### config.mk
export PLATFORM = asap7
export DESIGN_NAME = sipo_frame_ctrl
export DESIGN_NICKNAME = d
export VERILOG_FILES = /design/src/rtl/sipo_pkg.sv /design/src/rtl/sipo_shift_core.sv /design/src/rtl/sipo_frame_ctrl.sv
export SDC_FILE = /design/constraint.sdc
export NUM_CORES = 1
export LEC_CHECK = 0
export BUFFER_PORTS_ARGS = -buffer_cell BUFx2_ASAP7_75t_R
export CAP_MARGIN = 40
export CORE_MARGIN = 1
export CORE_UTILIZATION = 25
export CORNER = BC
export CTS_BUF_LIST = BUFx2_ASAP7_75t_R BUFx4_ASAP7_75t_R BUFx8_ASAP7_75t_R
export DETAILED_ROUTE_END_ITERATION = 6
export PLACE_DENSITY = 0.44
export SYNTH_ARGS = -nofsm -noshare
export SYNTH_HDL_FRONTEND = slang
export SYNTH_SLANG_ARGS = --single-unit
### constraint.sdc
# times in ps, capacitances in fF
create_clock -name clk -period 150 [get_ports clk]
set_clock_uncertainty 10 [all_clocks]
set_input_delay 7.5 -clock clk [delete_from_list [all_inputs] [get_ports clk]]
set_output_delay 7.5 -clock clk [all_outputs]
set_load 0.5 [all_outputs]
### src/rtl/sipo_pkg.sv
// Shared types and helpers for the SIPO framing controller.
package sipo_pkg;

  typedef enum logic {
    ST_IDLE  = 1'b0,
    ST_SHIFT = 1'b1
  } state_t;

  // Counter width able to hold 0..width.
  function automatic int cnt_w(input int width);
    return $clog2(width + 1);
  endfunction

endpackage

### src/rtl/sipo_shift_core.sv
// WIDTH-bit serial-in shift register exposing both its current and next value.
module sipo_shift_core
  import sipo_pkg::*;
#(
  parameter int WIDTH     = 4,
  parameter bit MSB_FIRST = 1'b1
) (
  input  logic             clk,
  input  logic             rst,
  input  logic             shift_en,
  input  logic             clr,
  input  logic             sin,
  output logic [WIDTH-1:0] sr,
  output logic [WIDTH-1:0] sr_next
);

  logic [WIDTH-1:0] base;

  // A clear in the same cycle as a shift starts the new word from an empty register.
  always_comb begin
    base    = clr ? '0 : sr;
    sr_next = base;
    if (shift_en) begin
      if (MSB_FIRST) sr_next = {base[WIDTH-2:0], sin};
      else           sr_next = {sin, base[WIDTH-1:1]};
    end
  end

  always_ff @(posedge clk or posedge rst) begin
    if (rst) sr <= '0;
    else     sr <= sr_next;
  end

endmodule

### src/rtl/sipo_frame_ctrl.sv
// Frames a serial bit stream into WIDTH-bit words with a one-entry valid/ready output
// register and a sticky overflow flag.
module sipo_frame_ctrl
  import sipo_pkg::*;
#(
  parameter int WIDTH     = 4,
  parameter bit MSB_FIRST = 1'b1
) (
  input  logic             clk,
  input  logic             rst,
  input  logic             sin,
  input  logic             sin_vld,
  input  logic             sof,
  output logic [WIDTH-1:0] out_data,
  output logic             out_valid,
  input  logic             out_ready,
  output logic             busy,
  output logic             ovf,
  input  logic             clr_ovf
);

  localparam int CNT_W = cnt_w(WIDTH);

  state_t           state, state_next;
  logic [CNT_W-1:0] cnt, cnt_next;
  logic             start, take_bit, complete, load, drop;
  logic             valid_next, ovf_next, busy_next;
  logic [WIDTH-1:0] sr, sr_next;

  sipo_shift_core #(
    .WIDTH    (WIDTH),
    .MSB_FIRST(MSB_FIRST)
  ) u_core (
    .clk     (clk),
    .rst     (rst),
    .shift_en(take_bit),
    .clr     (start),
    .sin     (sin),
    .sr      (sr),
    .sr_next (sr_next)
  );

  always_ff @(posedge clk or posedge rst) begin
    if (rst) state <= ST_IDLE;
    else     state <= state_next;
  end

  // A sof always restarts a word as bit 0, so an aborted partial word can never complete.
  always_comb begin
    state_next = state;
    cnt_next   = cnt;
    complete   = 1'b0;
    load       = 1'b0;
    drop       = 1'b0;
    valid_next = out_valid;
    ovf_next   = ovf;
    start      = sin_vld && sof;
    take_bit   = sin_vld && (sof || (state == ST_SHIFT));

    if (start) begin
      state_next = ST_SHIFT;
      cnt_next   = CNT_W'(1);
    end else if (take_bit) begin
      if (cnt == CNT_W'(WIDTH - 1)) begin
        cnt_next = '0;
        complete = 1'b1;
      end else begin
        cnt_next = cnt + CNT_W'(1);
      end
    end

    if (complete) begin
      if (out_valid && !out_ready) begin
        drop     = 1'b1;
        ovf_next = 1'b1;
      end else begin
        load       = 1'b1;
        valid_next = 1'b1;
      end
    end else if (out_valid && out_ready) begin
      valid_next = 1'b0;
    end

    if (!drop && clr_ovf) ovf_next = 1'b0;

    busy_next = (state_next == ST_SHIFT) && (cnt_next != '0);
  end

  always_ff @(posedge clk or posedge rst) begin
    if (rst) begin
      cnt       <= '0;
      out_data  <= '0;
      out_valid <= 1'b0;
      ovf       <= 1'b0;
      busy      <= 1'b0;
    end else begin
      cnt       <= cnt_next;
      out_valid <= valid_next;
      ovf       <= ovf_next;
      busy      <= busy_next;
      if (load) out_data <= sr_next;
    end
  end

endmodule

==> metrics.md, run 1 <==
| Metric | Value |
|---|---|
| Worst Path Required | `158 ps` |
| Combinational power share | `36.6%` |
| H-tree levels | `1` |
| Status | `complete, but fails checks` |
| Synth top area cells | `DFFASRHQNx1 (55%), AO21x1 (6.7%), OA21x2 (5.9%)` |
| Total track usage | `3.61%` |
| Antenna-violating nets left | `0` |
| Vias post-DR | `727` |
| Power Density | `27,900 nW/um^2` |
| Fmax | `6.60 GHz` |
| Crit Path Max Fanout | `6` |
| Peak VDD IR | `5.51 mV` |
| Share of cells above drive strength 1 | `42.9%` |
| CTS tree | `built` |
| DRC | `0` |
| Synthesized area per cell | `0.155 um^2` |
| Num rows | `23` |
| CP endpoint kind | `flip-flop` |
| Hold Crit Depth | `3` |
| Leading area contributor after synthesis | `DFFASRHQNx1` |
| Final Hold Viols | `0` |
| Fin area | `14.7 um^2` |
| Max-slew violation count | `0` |
| Register area | `5.69 um^2` |
| Share of the synthesized area in the top cell type | `54.7%` |
| Slowest Stage Delay on Critical Path | `51 ps` |
| Register area share after synthesis | `54.7%` |
| MaxCap Viol Count | `0` |
| Worst Reg-to-Reg Cells | `4` |
| Critical path's slowest cell | `DFFASRHQNx1` |
| Reg2Reg Setup Slack | `-2 ps` |
| Critical R2R Capture | `out_data[3]` |
| Netlist cell types | `22` |
| WS Path Type | `reg2reg` |
| Area occupied by multi-input gates | `3.73 um^2` |
| Die width | `8.45 um` |
| Dpl cells | `143` |
| WP depth | `4` |
| Inserted Diodes | `0` |
| R2r startpoint | `state` |
| Cts bufs inserted | `3` |
| Clock latency at the later pin of the worst-skew pair | `31 ps` |
| Post-Syn Area | `10.4 um^2` |
| Most common cell after layout, fill and taps aside | `BUFx2` |
| Largest delay contributor family on the critical path | `flip-flops` |
| First-pass GRT wire length | `312 um` |
| Area Overhead vs Synth | `41.1%` |
| Root buffer cell | `BUFx2` |
| Worst slew margin | `71.5%` |
| Int Pwr | `0.286 mW` |
| DRT Pass-1 Iters | `2` |
| Core area | `39.6 um^2` |
| Post-CTS setup buffers | `0` |
| Synth Instances | `67` |
| Hold WS | `3.12 ps` |
| Hpwl dp | `143 um` |
| Crit path time final | `152 ps` |
| Avg Vias per Cell | `4.60` |
| CP arrival | `160 ps` |
| Worst path bufs/invs | `1` |
| Violated checks | `setup timing` |
| CTS clock-pin slew for the worst setup and hold paths | `19 ps` |
| Sw frac | `30.1%` |
| Period Utilization, post-route | `101%` |
| Filler cell count in the final layout | `219` |
| Sequential Power Share | `43.2%` |
| Drt initial violations | `3` |
| Largest net degree at the start of global routing | `16` |
| Routed len/inst | `1.21 um` |
| Clock Sinks | `15` |
| Setup TNS Final | `-4.15 ps` |
| CTS max path bufs | `2` |
| Area after DPL | `13.6 um^2` |
| RSZ-0062 raised after global routing | `yes` |
| Total wire length | `191 um` |
| Crit. Startpoint | `state` |
| Final setup margin | `-1.60 ps` |
| GP Congestion | `0.458` |
| Hold path endpoint | `u_core.sr[0]` |
| Global route overflow | `0` |
| Port bufs | `13` |
| Starting Density | `26.3%` |
| CP cell instances | `INVx2 -> AND5x2 -> AO21x1 -> OA21x2` |
| Yosys warnings | `1` |
| Power Total | `0.410 mW` |
| Worst slew pin tran | `91.1 ps` |
| Die height | `8.45 um` |
| Leak | `6.34 nW` |
| Die area | `71.4 um^2` |
| Hold Startpoint | `sin` |
| Non-Filler Instances | `158` |
| Hold Path Class | `in2reg` |
| Clock power share | `20.1%` |
| Top Ports | `14` |
| Commonest non-fill, non-tap cells in the layout | `BUFx2 (28), DFFASRHQNx1 (15), TIEHIx1 (15)` |
| Seq cells post-synth | `15` |
| Vias in the first global route | `701` |
| # setup viols final | `4` |
| Net count, final | `120` |
| Switching Power | `0.123 mW` |
| Startpoint class of the critical path | `flip-flop` |
power by group through the flow:
stage | clock network, mW | registers, mW | logic [mW]
after floorplan | 0 | 0.180 | 0.103
after CTS | 0.0850 | 0.177 | 0.153
after global placement | 0 | 0.181 | 0.147
after global routing | 0.0876 | 0.178 | 0.159
after detailed placement | 0 | 0.181 | 0.147
final | 0.0824 | 0.177 | 0.150
flip-flops by register name, indices dropped and copies added, names as in the netlist:
signal and count:
out_data 4, u_core.sr 4, cnt 3, busy 1
out_valid 1, ovf 1, state 1
kinds of logic after synthesis:
family	Yosys count	share of synthesized area [%]
buf+inv	17	8.98
simple gates	12	13.0
other cells	1	0.421
flops	15	54.7
compound gates	22	22.9
worst register-to-register path: stages (launching register included):
cell and delay, ps:
DFFASRHQNx1 51, INVx2 12, AND5x2 36, AO21x1 15
OA21x2 16
layer usage:
layer  track usage [%]  vias up  routed length, um  share of wire [%]
M2                7.76      407                 82                 43
M5                1.95        0                  7                3.7
M7                   0        -                  0                  0
M4                1.32        4                 13                6.8
M6                   0        0                  0                  0
M1                   -      296                  -                  -
M3                6.81       20                 88                 46
stage by stage:
step                worst slack [ps]  utilization [%]
finish                         -1.60             37.1
global route                   -4.88             37.1
CTS                            -1.46             37.1
detailed placement              2.04             34.3
global placement                3.04             34.3
floorplan                      -3.11                -
layout make-up:
cell class	instances	share of cell area, %
tap	46	9.15
sequential	15	38.8
timing repair buffer	29	15.3
multi-input combinational	34	25.4
inverter	15	4.87
clock buffer	4	1.99
tie	15	4.47
synthesized netlist by cell type:
cell          n
DFFASRHQNx1  15
INVx1        13
AO21x1        8
OA21x2        6
OAI22x1       4
NAND2x1       3
NOR2x1        2
OR4x2         2
AND3x1        1
AND4x2        1
AND5x2        1
AO22x1        1
AOI21x1       1
BUFx2         1
BUFx6f        1
INVx2         1
INVx4         1
OA211x2       1
OAI21x1       1
OR2x2         1
OR3x2         1
TIEHIx1       1
how the worst max path moves through the flow:
stage               slack, ps           to
finish                     -2  out_data[3]
global route               -5  out_data[3]
detailed placement          2  out_data[3]
floorplan                  -3  out_data[0]
CTS                        -1  out_data[3]
global placement            3  out_data[3]
timing repair:
action / in CTS / in global routing
endpoints found under the setup margin: 3 / 4
gates cloned: 0 / 0
pin swaps: 0 / 1
gates resized for setup: 0 / 0
hold buffers: 11 / 0
endpoints found under the hold margin: 24 / 0
(Power assumes the default switching activity.)
==> inputs of run 2 (changes only) <==
BUFFER_PORTS_ARGS = -buffer_cell BUFx3_ASAP7_75t_R   (was -buffer_cell BUFx2_ASAP7_75t_R)
==> run 2 against run 1 <==
  * The flow still finishes with violations (setup timing)
  * Setup slack got worse by 0.99 ps
  * Final cell count rose by 0.63%
  * Sequential power barely moved
  * Worst hold slack got worse by 1.8 ps
  * Critical endpoint is now out_data[2]
  * Highest routed layer unchanged
==> metrics.md, run 2 (synthesis gave the netlist of run 1 again) <==
| Metric | Value |
|---|---|
| Slowest Stage Delay on Critical Path | `51 ps (about the same)` |
| Crit path time final | `153 ps (was 152 ps)` |
| Int Pwr | `0.297 mW (was 0.286 mW)` |
| M4 Routed Length | `13 um (unchanged)` |
| Routed wl M3 | `85 um (was 88 um)` |
| Antenna-violating nets left | `0 (unchanged)` |
| Vias post-DR | `755 (was 727)` |
| Top Registers | `out_data (4), u_core.sr (4), cnt (3) (unchanged)` |
| Clock latency at the later pin of the worst-skew pair | `32 ps (was 31 ps)` |
| Sw frac | `29.7% (was 30.1%)` |
| Final Hold Viols | `0 (unchanged)` |
| Leak | `6.70 nW (was 6.34 nW)` |
| Post-CTS setup buffers | `0 (unchanged)` |
| Status | `complete, but fails checks (unchanged)` |
| Hpwl dp | `138 um (was 143 um)` |
| Drt initial violations | `5 (was 3)` |
| Hold Path Class | `in2reg (unchanged)` |
| Power Total | `0.422 mW (was 0.410 mW)` |
| Period Utilization, post-route | `102% (was 101%)` |
| Critical path's slowest cell | `DFFASRHQNx1 (unchanged)` |
| Hold Startpoint | `sin (unchanged)` |
| CTS max path bufs | `2 (unchanged)` |
| CTS tree | `built (unchanged)` |
| Sequential Power Share | `41.9% (was 43.2%)` |
| Share of cells above drive strength 1 | `43.4% (was 42.9%)` |
| CTS clock-pin slew for the worst setup and hold paths | `20 ps (was 19 ps)` |
| Global route overflow | `0 (unchanged)` |
| Crit. Startpoint | `state (unchanged)` |
| Cts bufs inserted | `3 (unchanged)` |
| Worst Path Required | `159 ps (was 158 ps)` |
| Worst slew pin tran | `91.8 ps (was 91.1 ps)` |
| Net count, final | `121 (was 120)` |
| Crit Path Max Fanout | `6 (unchanged)` |
| Top Ports | `14 (unchanged)` |
| MaxCap Viol Count | `0 (unchanged)` |
| DRC | `0 (unchanged)` |
| CP arrival | `162 ps (was 160 ps)` |
| Root buffer cell | `BUFx2 (unchanged)` |
| Worst slew margin | `71.3% (was 71.5%)` |
| Starting Density | `26.3% (unchanged)` |
| R2r startpoint | `state (unchanged)` |
| Setup TNS Final | `-7.16 ps (was -4.15 ps)` |
| First-pass GRT wire length | `336 um (was 312 um)` |
| Switching Power | `0.125 mW (was 0.123 mW)` |
| Largest net degree at the start of global routing | `16 (unchanged)` |
| Area Overhead vs Synth | `43.6% (was 41.1%)` |
| Fmax | `6.55 GHz (was 6.60 GHz)` |
| # setup viols final | `3 (was 4)` |
| Vias in the first global route | `764 (was 701)` |
| DRT Pass-1 Iters | `2 (unchanged)` |
| Clock Sinks | `15 (unchanged)` |
| Max-slew violation count | `0 (unchanged)` |
| Combinational power share | `38.2% (was 36.6%)` |
| Total track usage | `3.76% (was 3.61%)` |
| CP cell instances | `INVx2 -> AND5x2 -> AO21x1 -> OA21x2 (unchanged)` |
| RSZ-0062 raised after global routing | `yes (unchanged)` |
| Power Density | `28,300 nW/um^2 (was 27,900 nW/um^2)` |
| Commonest non-fill, non-tap cells in the layout | `BUFx3 (17), BUFx2 (16), DFFASRHQNx1 (15), TIEHIx1 (15), INVx1 (13) (was BUFx2 (28), DFFASRHQNx1 (15), TIEHIx1 (15))` |
| Peak VDD IR | `6.58 mV (was 5.51 mV)` |
| Core area | `39.6 um^2 (unchanged)` |
| Routed len/inst | `1.17 um (was 1.21 um)` |
| Total wire length | `186 um (was 191 um)` |
| Num rows | `23 (unchanged)` |
| GP Congestion | `0.459 (was 0.458)` |
| Die width | `8.45 um (unchanged)` |
| Startpoint class of the critical path | `flip-flop (unchanged)` |
| Violated checks | `setup timing (unchanged)` |
| Avg Vias per Cell | `4.75 (was 4.60)` |
| Die height | `8.45 um (unchanged)` |
| Port bufs | `13 (unchanged)` |
| Final setup margin | `-2.59 ps (was -1.60 ps)` |
| Die area | `71.4 um^2 (unchanged)` |
| CP endpoint kind | `flip-flop (unchanged)` |
| Clock power share | `19.9% (was 20.1%)` |
| WS Path Type | `reg2reg (unchanged)` |
| Most common cell after layout, fill and taps aside | `BUFx3 (was BUFx2)` |
| Inserted Diodes | `0 (unchanged)` |
| DRT M2 WL | `80 um (was 82 um)` |
| H-tree levels | `1 (unchanged)` |
==> run 2: cell types whose count changed in the layout (fill, tap and decap cells not counted) <==
cell,change
BUFx3,+13
BUFx2,-12
==> run 2: metrics by stage <==
step           worst slack, ps  instance area (um^2)  utilization, %  instances  hold WS [ps]
2_1_floorplan            -3.11                  11.0               -         81         -8.14
3_3_place_gp              2.99                  13.8            34.8        143          3.40
3_5_place_dp              1.44                  13.8            34.8        143          3.46
4_1_cts                  -2.83                  14.9            37.7        159          1.10
5_1_grt                  -4.92                  14.9            37.7        159         0.442
6_report                 -2.59                  14.9            37.7        159          1.32
==> run 2: worst paths after layout <==
| check | to | slack (ps) | depth (start not counted) |
|---|---|---|---|
| worst max-delay path | out_data[2] | -3 | 4 |
| worst min-delay path | u_core.sr[0] | 1 | 3 |
| worst max register to register | out_data[2] | -3 | 4 |
| worst min register to register | ovf | 28 | 1 |
| max in group asynchronous | u_core.sr[3] | 106 | 4 |
| min in group asynchronous | cnt[1] | 6 | 4 |
==> run 2: repair_timing <==
action / 4_1_cts / 5_1_grt
hold buffers: 12 / 0
resized for setup: 0 / 0
endpoints found under the hold margin: 24 / 0
cloned: 0 / 0
setup endpoints to repair: 3 / 4
==> run 2: per-layer routing <==
metal  up-vias  global-route usage, %  share of wire (%)
M3          23                   7.32                 46
M7           -                      0                  0
M6           0                      0                  0
M1         298                      -                  -
M2         427                   7.89                 43
M5           0                   1.83                3.8
M4           7                   1.50                7.0
==> run 2: final cells by class <==
type / count / area (um^2)
fillers: 224 / 24.6
flip-flops and latches: 15 / 5.69
multi-input cells: 34 / 3.73
repair buffers: 30 / 2.51
well taps: 46 / 1.34
inverters: 15 / 0.714
tie cells: 15 / 0.656
clock buffers: 4 / 0.292
==> run 2: critical path, delay by kind of cell (launching register included) <==
| kind | cells | cell delay, ps |
|---|---|---|
| simple gates | 1 | 36 |
| compound gates | 2 | 31 |
| flops | 1 | 51 |
| buf+inv | 1 | 12 |
==> run 2: power by group through the flow <==
stage               Clock, mW  Combinational [mW]  Sequential (mW)
global route           0.0906               0.171            0.179
CTS                    0.0855               0.163            0.177
floorplan                   0               0.103            0.180
global placement            0               0.158            0.181
detailed placement          0               0.157            0.181
finish                 0.0841               0.161            0.177
